File: src/rtl/seq_divider.sv
// Iterative restoring divider, one quotient bit per clock; done pulses DW cycles after start (DW+1 with SIGNED_DIV_EN).
// lds/start are ignored while busy; results are held until the next accepted start. Optional macro: SIGNED_DIV_EN.
module seq_divider #(
  parameter int DW = 8,
  parameter int VW = 5
) (
  input  logic          clk,
  input  logic          rst,
  input  logic          lds,
  input  logic          start,
  input  logic [DW-1:0] dividend,
  input  logic [VW-1:0] divisor,
  output logic          busy,
  output logic          done,
  output logic          dbz,
  output logic [DW-1:0] quotient,
  output logic [VW-1:0] remainder
);

  localparam int CW = (DW > 2) ? $clog2(DW) : 1;

  typedef enum logic [1:0] {
    IDLE = 2'd0,
    RUN  = 2'd1,
    FIX  = 2'd2,
    DONE = 2'd3
  } state_t;

  state_t        state, state_nxt;
  logic [DW-1:0] op_a;
  logic [VW-1:0] op_b;
  logic [DW-1:0] q_sh;
  logic [VW:0]   rem_p;
  logic [VW-1:0] dvs;
  logic [CW-1:0] cnt;

  logic          idle_ok;
  logic          accept;
  logic [DW-1:0] src_a;
  logic [VW-1:0] src_b;
  logic [DW-1:0] mag_a;
  logic [VW-1:0] mag_b;
  logic          src_zero;

  logic [VW+1:0] shifted;
  logic [VW+1:0] diff;
  logic          qbit;
  logic [VW:0]   rem_nxt;
  logic [DW-1:0] q_nxt;

`ifdef SIGNED_DIV_EN
  logic          neg_q;
  logic          neg_r;
  logic          sat;
  logic [DW-1:0] q_fix;
  logic [VW-1:0] r_fix;
`endif

  assign idle_ok  = (state == IDLE) || (state == DONE);
  assign accept   = start && idle_ok;
  // Operands loaded on the same edge as start are used directly from the ports.
  assign src_a    = (lds && idle_ok) ? dividend : op_a;
  assign src_b    = (lds && idle_ok) ? divisor  : op_b;
  assign src_zero = (src_b == '0);

  assign busy = (state == RUN) || (state == FIX);
  assign done = (state == DONE);

  always_comb begin
    mag_a = src_a;
    mag_b = src_b;
`ifdef SIGNED_DIV_EN
    if (src_a[DW-1]) mag_a = -src_a;
    if (src_b[VW-1]) mag_b = -src_b;
`endif
  end

  // One restoring step: shift in the next dividend bit, trial-subtract, keep or restore.
  always_comb begin
    shifted = {1'b0, rem_p[VW:0]} << 1;
    shifted[0] = q_sh[DW-1];
    diff    = shifted - {2'b00, dvs};
    qbit    = ~diff[VW+1];
    rem_nxt = qbit ? diff[VW:0] : shifted[VW:0];
    q_nxt   = {q_sh[DW-2:0], qbit};
  end

`ifdef SIGNED_DIV_EN
  always_comb begin
    q_fix = neg_q ? -q_sh : q_sh;
    if (sat) q_fix = {1'b0, {(DW-1){1'b1}}};
    r_fix = neg_r ? -rem_p[VW-1:0] : rem_p[VW-1:0];
  end
`endif

  always_comb begin
    state_nxt = state;
    case (state)
      IDLE, DONE: begin
        if (accept)
          state_nxt = src_zero ? DONE : RUN;
        else
          state_nxt = IDLE;
      end
      RUN: begin
        if (cnt == '0) begin
`ifdef SIGNED_DIV_EN
          state_nxt = FIX;
`else
          state_nxt = DONE;
`endif
        end
      end
      FIX:     state_nxt = DONE;
      default: state_nxt = IDLE;
    endcase
  end

  always_ff @(posedge clk or negedge rst) begin
    if (!rst) state <= IDLE;
    else      state <= state_nxt;
  end

  always_ff @(posedge clk or negedge rst) begin
    if (!rst) begin
      op_a      <= '0;
      op_b      <= '0;
      q_sh      <= '0;
      rem_p     <= '0;
      dvs       <= '0;
      cnt       <= '0;
      dbz       <= 1'b0;
      quotient  <= '0;
      remainder <= '0;
`ifdef SIGNED_DIV_EN
      neg_q     <= 1'b0;
      neg_r     <= 1'b0;
      sat       <= 1'b0;
`endif
    end else begin
      if (lds && idle_ok) begin
        op_a <= dividend;
        op_b <= divisor;
      end
      if (accept) begin
        if (src_zero) begin
          dbz       <= 1'b1;
          quotient  <= '1;
          remainder <= '0;
        end else begin
          dbz   <= 1'b0;
          q_sh  <= mag_a;
          dvs   <= mag_b;
          rem_p <= '0;
          cnt   <= CW'(DW - 1);
`ifdef SIGNED_DIV_EN
          neg_q <= src_a[DW-1] ^ src_b[VW-1];
          neg_r <= src_a[DW-1];
          sat   <= (src_a == {1'b1, {(DW-1){1'b0}}}) && (src_b == '1);
`endif
        end
      end else if (state == RUN) begin
        q_sh  <= q_nxt;
        rem_p <= rem_nxt;
        cnt   <= cnt - CW'(1);
`ifndef SIGNED_DIV_EN
        if (cnt == '0) begin
          quotient  <= q_nxt;
          remainder <= rem_nxt[VW-1:0];
        end
`endif
      end
`ifdef SIGNED_DIV_EN
      else if (state == FIX) begin
        quotient  <= q_fix;
        remainder <= r_fix;
      end
`endif
    end
  end

endmodule

File: config.mk
export PLATFORM = asap7
export DESIGN_NAME = seq_divider
export DESIGN_NICKNAME = d
export VERILOG_FILES = /design/src/rtl/seq_divider.sv
export SDC_FILE = /design/constraint.sdc
export NUM_CORES = 1
export LEC_CHECK = 0
export BUFFER_PORTS_ARGS = -buffer_cell BUFx4_ASAP7_75t_R
export CORE_AREA = 1.5 1.5 11.1 9.4
export CORNER = TC
export DETAILED_ROUTE_END_ITERATION = 16
export DIE_AREA = 0 0 12.6 10.9
export HOLD_SLACK_MARGIN = 8.0
export PLACE_DENSITY = 0.77
export SYNTH_ARGS = -nofsm -noshare
export SYNTH_HDL_FRONTEND = slang
export SYNTH_SLANG_ARGS = --single-unit
File: constraint.sdc
# times in ps, capacitances in fF
create_clock -name clk -period 381 [get_ports clk]
set_clock_uncertainty 15 [all_clocks]
set_input_delay 76.2 -clock clk [delete_from_list [all_inputs] [get_ports clk]]
set_output_delay 76.2 -clock clk [all_outputs]
set_load 10 [all_outputs]
== Word-level counts from Yosys, hierarchy flattened ==
Cells that the tools add are included.
Operators by class
  $add $sub $neg: 2
  equality and inequality tests: 6
  muxes and demuxes: 25
  bitwise logic cells: 2
  reductions and logical operators: 13
Operator list (count)
  two-way mux 8 bit: 8
  two-way mux 5 bit: 5
  two-way mux 6 bit: 4
  two-way mux 3 bit: 3
  subtractor 7 x 5 -> 7 bit: 1
  two-way mux 2 bit: 3
  case mux 2 bit (3 select lines): 1
  logical NOT 5 bit: 1
  equality test 2 bit, second input constant: 2
  != test 2 x 1 -> 1 bit, second input constant: 2
  AND reduction 2 bit: 2
  nonzero test 2 bit: 2
  logical NOT 3 bit: 1
  AND reduction 3 bit: 1
  subtractor 3 x 1 -> 3 bit, second input constant: 1
  equality test 2 x 1 -> 1 bit, second input constant: 1
  logical AND 1 bit: 2
  logical NOT 2 bit: 1
  logical OR 1 bit: 2
  != test 2 bit, second input constant: 1
  inverter 1 bit: 2
  OR reduction 2 bit: 1
  two-way mux 1 bit: 1
Storage, ports and cells
  flip-flop bits (word level): 51
  logic and storage cells: 58

== Depth between registers and ports, before layout ==
Gate-level depths: netlist of the first run.
  depth in word-level cells: 8
  depth in mapped cells: 9

== Worst setup path before layout of the first run ==
OpenSTA, ideal clock, no wires.
  path type: register -> register
  from: reg state[1]
  to: reg q_sh[7]
  setup time: 18.8 ps
  arrival time: 337.7 ps
  data required time: 347.2 ps
  path slack: 9.5 ps
  stages on the path, launching flop included: 10
  cells stage by stage: DFFASRHQNx1 XNOR2x2 INVx4 OR3x1 AOI211x1 OA21x2 BUFx3 BUFx3 NAND2x1 OA21x2
Between the ends
  word-level cells in the longest chain between the ends: 7
  elaborated cells between the ends (all ways): 14
  those cells by class: eq/ne (3); mux (4); reduce/logical (7)
RTL lines
  start, declared: line 29  | state_t state, state_nxt;
  start signal, assigned: line 121  | else state <= state_nxt;
  equality test 2 bit or logical NOT 2 bit (tied branches): line 59  | assign idle_ok = (state == IDLE) || (state == DONE);
  logical OR 1 bit: line 59
  logical AND 1 bit: line 62, 63
  two-way mux 5 bit: line 63  | assign src_b = (lds && idle_ok) ? divisor : op_b;
  logical NOT 5 bit: line 64  | assign src_zero = (src_b == '0);
  != test 2 bit (no source line)
  AND reduction 2 bit (no source line)
  end signal, assigned: line 152  | q_sh <= mag_a;
  end signal, assigned: line 163  | q_sh <= q_nxt;
  end, declared: line 32  | logic [DW-1:0] q_sh;
Parallel ways exist; a longest one is shown, timed or not. The select of a mux whose other input is x is not followed.
A chain may end at the register's enable or synchronous reset.

== Worst setup path after layout of the first run ==
  from: reg state[0]
  to: reg rem_p[4]
Between the ends
  word-level cells in the longest chain between the ends: 7
  elaborated cells between the ends (all ways): 12
  those cells by class: eq/ne (3); mux (2); reduce/logical (7)
RTL lines
  equality test 2 bit or logical NOT 2 bit (tied branches): line 59
  logical OR 1 bit: line 59
  logical AND 1 bit: line 63
  two-way mux 5 bit: line 63
  logical NOT 5 bit: line 64
  != test 2 bit (no source line)
  AND reduction 2 bit (no source line)
  end signal, assigned: line 164  | rem_p <= rem_nxt;
  end, declared: line 33  | logic [VW:0] rem_p;
Parallel ways exist; a longest one is shown, timed or not.

==> results of run 1 <==
-- area by class of cell --
type	count	area [sq um]	share of cell area
clock buffers	5	0.365	0.00781
clock inverters	2	0.160	0.00344
inverters	33	1.49	0.0319
multi-input cells	160	17.4	0.373
flip-flops and latches	51	19.3	0.414
well taps	56	1.63	0.0350
tie cells	51	2.23	0.0478
repair buffers	41	4.05	0.0868
-- sequential cells by signal (all words and copies together), names as in the netlist, 3 cells and up --
name,flops
rem_p,6
op_a,8
quotient,8
remainder,5
op_b,5
cnt,3
q_sh,8
dvs,5
-- worst max-delay path by stage --
| stage | end | slack, ps | depth (start not counted) |
|---|---|---|---|
| 4_1_cts | rem_p[4] | 22 | 7 |
| 6_report | rem_p[4] | 19 | 7 |
| 2_1_floorplan | q_sh[7] | 9 | 9 |
| 3_5_place_dp | rem_p[4] | 25 | 7 |
| 3_3_place_gp | rem_p[4] | 29 | 7 |
| 5_1_grt | rem_p[4] | 8 | 7 |
-- cells in the final DEF (no fill, tap or decap), drive strengths merged, types with 9 or more instances in the layout --
cell type	netlist	routed
INV	33	35
AOI22	9	9
TIEHI	1	51
DFFASRHQN	51	51
NOR2	9	9
NAND2	27	27
OA21	27	27
BUF	9	46
AO21	23	23
AND2	9	9
-- cells by family after synthesis --
family / count (synthesis) / share of synthesized area
buf+inv: 42 / 0.0558
xor+xnor: 5 / 0.0206
fa+ha+maj: 2 / 0.00861
compound gates: 92 / 0.277
flops: 51 / 0.496
simple gates: 61 / 0.141
other cells: 1 / 0.00112
-- per-stage QoR --
stage	setup WS [ps]	power (uW)	cells	cell area, sq um	hold slack [ps]
5_1_grt	8.07	1150	399	46.7	13.0
4_1_cts	21.9	1120	399	46.7	20.4
6_report	19.0	1110	399	46.7	9.40
2_1_floorplan	9.48	940	304	41.1	40.0
3_3_place_gp	29.2	1050	392	46.1	41.8
3_5_place_dp	25.2	1060	392	46.1	42.1
-- power breakdown --
part,total [uW],switching [uW],leakage [uW],internal (uW)
Combinational,700,387,0.0195,313
Sequential,349,69.1,0.00926,280
Clock,65.2,49.2,0.000520,16.0
-- worst max-delay path, cell delays in order, from the launching register on --
cell and delay (ps):
DFFASRHQNx1 80, XNOR2x2 51, INVx4 15, OR3x1 31
AOI211x1 42, OA21x2 63, AND2x2 32, AO21x1 15
-- per-layer routing --
layer  wire length (um)  vias up  track usage  share of wire
M7                    0        -            0              0
M6                    0        0            0              0
M5                    9        0       0.0106          0.013
M4                   81       15       0.0211           0.11
M3                  331      159        0.115           0.46
M2                  294     1466        0.166           0.41
M1                    -      993            -              -
==> summary.md, run 1 <==
| Metric | Value |
|---|---|
| Status | `completed` |
| Routed wire length | `around 720 um` |
| Vias in the first global route | `~2,300` |
| Clock Path Buffers | `2` |
| Num Clock Sinks | `51` |
| Crit path DAT | `just under 400 ps` |
| DR iter-0 viols | `74` |
| R2r startpoint | `state[0]` |
| Antenna-violating nets left | `0` |
| Setup slack, reg-to-reg | `between 15 and 20 ps` |
| Setup_tns | `0 ps` |
| CTS tree | `built` |
| Crit Path Class | `reg2reg` |
| Share of cells above drive strength 1 | `0.303` |
| CP startpoint | `state[0]` |
| Via density per instance | `around 6.6` |
| Critical Path Start Type | `flip-flop` |
| DR vias | `2,633` |
| # diodes | `0` |
| Relative slew slack | `0.542` |
| Critical path required time | `slightly above 400 ps` |
| Nets@finish | `between 300 and 400` |
| Synth area leader | `DFFASRHQNx1` |
| RR Endpoint | `rem_p[4]` |
| Most frequent cell after synthesis | `DFFASRHQNx1` |
| Slew @ Worst Pin | `between 100 and 150 ps` |
| Shortest period the worst path allows | `362 ps` |
| Initial Util | `0.539` |
| RSZ-0062 raised after global routing | `no` |
| CP endpoint kind | `flip-flop` |
| Largest net degree at the start of global routing | `52` |
| Clock transition at path regs | `47 ps` |
| GRT overflow | `0` |
| DRC | `0` |
| Global-route wire length before repair | `~1.2 mm` |
| Worst Hold Class | `in2async` |
| Die width | `approximately 13 um` |
| Ports | `33` |
| Core Footprint | `slightly above 70 sq um` |
| Worst-Skew Late Latency | `between 50 and 60 ps` |
| RD Place Congestion | `around 0.57` |
| TritonCTS buffer count | `5` |
| First-pass iteration count of the detailed router | `3` |
| Slew Viols, Final | `0` |
| Peak VDD IR | `about 6.4 mV` |
| R2R depth | `7` |
| Dpl hpwl | `approximately 550 um` |
| Synth cell count leaders | `51 x DFFASRHQNx1, 32 x INVx1, 27 x NAND2x1, 27 x OA21x2, 20 x AO21x1` |
| Post_cts resized | `0` |
| Post-synthesis sequential area ratio | `0.496` |
| Peak Freq | `roughly 2800 MHz` |
| Setup Buffers After CTS | `0` |
| Row count | `28` |
| Synth Flop Type | `DFFASRHQNx1` |
| Synth top area share | `0.496` |
| Top fanout value on the critical path | `16` |
| Mapped Cells | `about 250` |
| Cell Area, Synth | `a little under 40 sq um` |
| Area grow syn2layout | `19.8%` |
| Ranking of synthesized cells by area | `DFFASRHQNx1 50%, OA21x2 7.1%, NAND2x1 6.1%, AO21x1 4.5%, INVx1 3.6%` |
| Leak pwr | `slightly below 0.03 uW` |
| Number of port buffers | `32` |
| Final setup violation count | `0` |
| H-tree Lvls | `2` |
| Asr flop ratio synth | `1.00` |
| Max Cap Viol | `0` |
| Mean Syn Cell Area | `0.153 sq um` |
| Power Density | `around 24,000 nW/um^2` |
| Total GRT Usage | `0.0639` |
| Hold buffer count at cts | `0` |
| Drt wl/cell | `1.79 um` |
| Yosys warnings | `1` |
| Netlist cell types | `32` |
| Fill count | `397` |
| #FFs+latches synth | `51` |
| Root Driver | `BUFx2` |
| Die height | `roughly 11 um` |
| Post-layout util | `0.646` |
| Final Hold Viols | `0` |
| Part of the cycle the worst path needs | `0.950` |
| Die area | `around 140 sq um` |
Note: power is estimated with default switching activity, not from simulation.
==> run 2, diff against run 1 <==
--- a/config.mk
+++ b/config.mk
@@ -12,6 +12,7 @@
 export DIE_AREA = 0 0 12.6 10.9
 export HOLD_SLACK_MARGIN = 8.0
 export PLACE_DENSITY = 0.77
+export RECOVER_POWER = 25
 export SYNTH_ARGS = -nofsm -noshare
 export SYNTH_HDL_FRONTEND = slang
 export SYNTH_SLANG_ARGS = --single-unit
==> summary.md, run 2 (synthesis results as in run 1) <==
| Metric | Value |
|---|---|
| Critical Path Start Type | `flip-flop` |
| RD Place Congestion | `approximately 0.57` |
| Largest registers | `op_a (8), q_sh (8), quotient (8)` |
| Total power | `1110 uW` |
| Total GRT Usage | `0.0639` |
| Initial Util | `0.539` |
| RSZ-0062 raised after global routing | `no` |
| Logic pwr share | `0.628` |
| Share of cells above drive strength 1 | `0.303` |
| Slew Viols, Final | `0` |
| # diodes | `0` |
| Crit path DAT | `between 300 and 400 ps` |
| Die height | `between 10 and 15 um` |
| Drt wl/cell | `roughly 1.8 um` |
| Core Footprint | `around 72 sq um` |
| Row count | `28` |
| Final Hold Viols | `0` |
| Leak pwr | `0.0292 uW` |
| Peak Freq | `roughly 2800 MHz` |
| Switching Share | `0.454` |
| Shortest period the worst path allows | `362 ps` |
| TritonCTS buffer count | `5` |
| Power Density | `23,900 nW/um^2` |
| Sequential power share | `0.313` |
| Nets@finish | `~360` |
| Die area | `137 sq um` |
| Multi-input logic area | `around 17 sq um` |
| Number of port buffers | `32` |
| Num Clock Sinks | `between 50 and 60` |
| Via density per instance | `6.60` |
| Hold buffer count at cts | `0` |
| Antenna-violating nets left | `0` |
| Sw power | `just over 500 uW` |
| Ports | `33` |
| DR vias | `roughly 2,600` |
| Die width | `roughly 13 um` |
| Status | `completed` |
| Slew @ Worst Pin | `roughly 240 ps` |
| Routed wire length | `717 um` |
| Worst-Skew Late Latency | `about 58 ps` |
| Clock transition at path regs | `~46 ps` |
| Peak VDD IR | `6.41 mV` |
| DRC | `0` |
| CP endpoint kind | `flip-flop` |
| Top fanout value on the critical path | `16` |
| Final setup violation count | `0` |
| Setup_tns | `0 ps` |
| H-tree Lvls | `2` |
| Clock Power Share | `0.059` |
| Area grow syn2layout | `19.7%` |
| Max Cap Viol | `0` |
| GRT overflow | `0` |
| Part of the cycle the worst path needs | `0.951` |
| CP max stage cell | `DFFASRHQNx1` |
| Clock Path Buffers | `2` |
| Vias in the first global route | `roughly 2,300` |
| Dpl hpwl | `550 um` |
| Worst Hold Class | `in2reg` |
| DR iter-0 viols | `74` |
| Root Driver | `BUFx2` |
| CTS tree | `built` |
| Crit Path Class | `reg2reg` |
| Slowest stage delay, CP | `a little under 80 ps` |
| Largest net degree at the start of global routing | `52` |
| Critical path required time | `around 400 ps` |
| Setup Buffers After CTS | `0` |
| Crit-path cells | `XNOR2x2, INVx4, OR3x1, AOI211x1, OA21x2, AND2x2, AO21x1` |
| Register Area | `a little under 20 sq um` |
| Commonest non-fill, non-tap cells in the layout | `51 x DFFASRHQNx1, 51 x TIEHIx1, 32 x INVx1` |
| First-pass iteration count of the detailed router | `3` |
| Fill count | `between 300 and 400` |
| Post_cts resized | `0` |
| Global-route wire length before repair | `1.16 mm` |
| Relative slew slack | `0.257` |
| Int Power | `between 600 and 700 uW` |
==> run 2: cell types whose count changed in the layout (fill, tap and decap cells not counted) <==
cell	before	now
BUFx4	32	31
BUFx2	5	6
==> run 2: final timing paths <==
check | to | start | slack (ps) | depth (start not counted)
worst max register to register | rem_p[4] | state[0] | 19 | 7
worst max-delay path | rem_p[4] | state[0] | 19 | 7
worst min-delay path | op_a[5] | dividend[5] | 27 | 2
min in group asynchronous | op_a[7] | rst | 33 | 1
worst min register to register | quotient[6] | q_sh[5] | 38 | 1
max in group asynchronous | rem_p[0] | rst | 258 | 1
==> run 2: through the flow <==
| step | utilization | instance area, sq um | worst slack [ps] | std cells | hold WS [ps] |
|---|---|---|---|---|---|
| floorplan | - | 41.1 | 9.48 | 304 | 40.0 |
| global placement | 0.639 | 46.1 | 29.2 | 392 | 41.8 |
| detailed placement | 0.639 | 46.1 | 25.2 | 392 | 42.1 |
| CTS | 0.646 | 46.7 | 21.9 | 399 | 20.4 |
| global route | 0.645 | 46.6 | 8.07 | 399 | 22.0 |
| finish | 0.645 | 46.6 | 18.8 | 399 | 27.0 |
==> run 2: metal layers <==
layer  GRT usage  wire, um  vias up
M1             -         -      993
M2         0.166       294     1469
M3         0.115       332      158
M4        0.0211        82       15
M5        0.0106         9        0
M6             0         0        0
M7             0         0        -
==> run 2: layout make-up <==
type                       count  share of cell area
timing repair buffer          41              0.0863
multi-input combinational    160               0.373
inverter                      33              0.0319
tie                           51              0.0478
clock buffer                   5             0.00781
clock inverter                 2             0.00344
sequential                    51               0.415
tap                           56              0.0350
==> run 2: worst max-delay path: cells and delay by family (launching register included) <==
| family | cells | cell delay [ps] |
|---|---|---|
| flops | 1 | 79 |
| xor+xnor | 1 | 51 |
| buf+inv | 1 | 15 |
| compound gates | 3 | 120 |
| simple gates | 2 | 63 |
==> run 2: power groups by stage <==
stage	Clock (uW)	Combinational, uW	Sequential [uW]
CTS	66.8	702	349
finish	65.2	700	349
detailed placement	0	700	355
global route	70.8	729	355
global placement	0	694	354
floorplan	0	594	347
==> run 3, diff against run 2 <==
--- a/config.mk
+++ b/config.mk
@@ -12,7 +12,8 @@
 export DIE_AREA = 0 0 12.6 10.9
 export HOLD_SLACK_MARGIN = 8.0
 export PLACE_DENSITY = 0.77
-export RECOVER_POWER = 25
+export REMOVE_ABC_BUFFERS = 1
+export SLEW_MARGIN = 40
 export SYNTH_ARGS = -nofsm -noshare
 export SYNTH_HDL_FRONTEND = slang
 export SYNTH_SLANG_ARGS = --single-unit
==> summary.md, run 3 (synthesis results as in run 1) <==
| Metric | Value |
|---|---|
| DR iter-0 viols | `67` |
| Nets@finish | `362` |
| Core Footprint | `~72 sq um` |
| Peak VDD IR | `~7.4 mV` |
| Shortest period the worst path allows | `360 ps` |
| Max Cap Viol | `0` |
| Die width | `about 13 um` |
| RD Place Congestion | `around 0.56` |
| Relative slew slack | `0.604` |
| Antenna-violating nets left | `0` |
| CP endpoint kind | `flip-flop` |
| First-pass iteration count of the detailed router | `3` |
| R2R depth | `7` |
| M4 WL post-DR | `85 um` |
| CP top delay family | `compound AO/OA/AOI/OAI gates` |
| Post-layout util | `0.653` |
| Share of cells above drive strength 1 | `0.307` |
| Crit path DAT | `388 ps` |
| TritonCTS buffer count | `5` |
| Slew @ Worst Pin | `roughly 130 ps` |
| Ports | `33` |
| Final Hold Viols | `0` |
| Peak Freq | `between 2000 and 3000 MHz` |
| DR vias | `between 2,000 and 3,000` |
| Setup slack, reg-to-reg | `21 ps` |
| Global-route wire length before repair | `around 1.2 mm` |
| DRC | `0` |
| Routed wire length | `between 700 and 800 um` |
| Part of the cycle the worst path needs | `0.945` |
| WL M2 | `293 um` |
| Setup Buffers After CTS | `0` |
| Row count | `28` |
| Final Instance Count excl. Fillers | `about 400` |
| Crit-path cells | `XNOR2x2, INVx4, OR3x1, AOI211x1, OA21x2, AND2x2, AO21x1` |
| Post_cts resized | `0` |
| Commonest non-fill, non-tap cells in the layout | `51 x DFFASRHQNx1, 51 x TIEHIx1, 32 x INVx1, 32 x BUFx4` |
| Critical path required time | `approximately 410 ps` |
| Worst-Skew Late Latency | `approximately 60 ps` |
| Inst Count DP | `slightly below 400` |
| Leak pwr | `0.0302 uW` |
| Largest registers | `op_a (8), q_sh (8), quotient (8)` |
| CTS tree | `built` |
| CP max stage cell | `DFFASRHQNx1` |
| Slew Viols, Final | `0` |
| Worst Hold Class | `in2async` |
| Hold buffer count at cts | `0` |
| RSZ-0062 raised after global routing | `no` |
| Area grow syn2layout | `21.2%` |
| Number of port buffers | `32` |
| R2r startpoint | `state[0]` |
| Total power | `~1100 uW` |
| Clock transition at path regs | `approximately 48 ps` |
| Critical Path Start Type | `flip-flop` |
| Drt wl/cell | `around 1.8 um` |
| Root Driver | `BUFx2` |
| Final setup violation count | `0` |
| Status | `completed` |
| Top fanout value on the critical path | `16` |
| WP buf/inv | `1` |
| Clock Path Buffers | `2` |
| # diodes | `0` |
| Crit Path Class | `reg2reg` |
| Vias in the first global route | `about 2,400` |
| Initial Util | `0.539` |
| RR Endpoint | `rem_p[4]` |
| Hold Worst Slack | `between 10 and 15 ps` |
| Setup_tns | `0 ps` |
| Die height | `10.9 um` |
| Num Clock Sinks | `51` |
| Die area | `about 140 sq um` |
| GRT overflow | `0` |
| Dpl hpwl | `545 um` |
| H-tree Lvls | `2` |
| Slowest stage delay, CP | `79 ps` |
| Total GRT Usage | `0.0634` |
| M3 wire length | `between 300 and 400 um` |
| Power Density | `~24,000 nW/um^2` |
| Via density per instance | `about 6.7` |
| Largest net degree at the start of global routing | `between 50 and 60` |
-- run 3: per-stage QoR --
| stage | area, sq um | worst slack (ps) |
|---|---|---|
| finish | 47.2 | 20.8 |
| global route | 47.2 | 10.5 |
| CTS | 47.2 | 21.7 |
| detailed placement | 46.2 | 24.2 |
| global placement | 46.2 | 29.1 |
| floorplan | 40.5 | 20.3 |
-- run 3: where the power goes --
part / switching [uW] / internal, uW
sequential: 70.2 / 280
clock: 49.8 / 46.4
combinational: 387 / 314
-- run 3: worst max path at each step --
stage	startpoint	end	slack [ps]	cells past startpoint
after floorplan	state[1]	q_sh[3]	20	7
after global placement	divisor[0]	rem_p[4]	29	7
after detailed placement	divisor[0]	rem_p[4]	24	7
after CTS	state[0]	rem_p[4]	22	7
after global routing	state[0]	rem_p[4]	11	7
final	state[0]	rem_p[4]	21	7
-- run 3: final cells by class --
type,count,area (sq um)
fillers,373,25.0
flip-flops and latches,51,19.3
multi-input cells,160,17.4
repair buffers,42,4.14
tie cells,51,2.23
well taps,56,1.63
inverters,33,1.49
clock buffers,8,0.977
-- run 3: per-layer routing --
| layer | vias to the layer above | track usage | share of wire |
|---|---|---|---|
| M6 | 0 | 0 | 0 |
| M1 | 996 | - | - |
| M2 | 1482 | 0.165 | 0.41 |
| M5 | 0 | 0.0103 | 0.011 |
| M3 | 175 | 0.112 | 0.46 |
| M4 | 19 | 0.0236 | 0.12 |
| M7 | - | 0 | 0 |
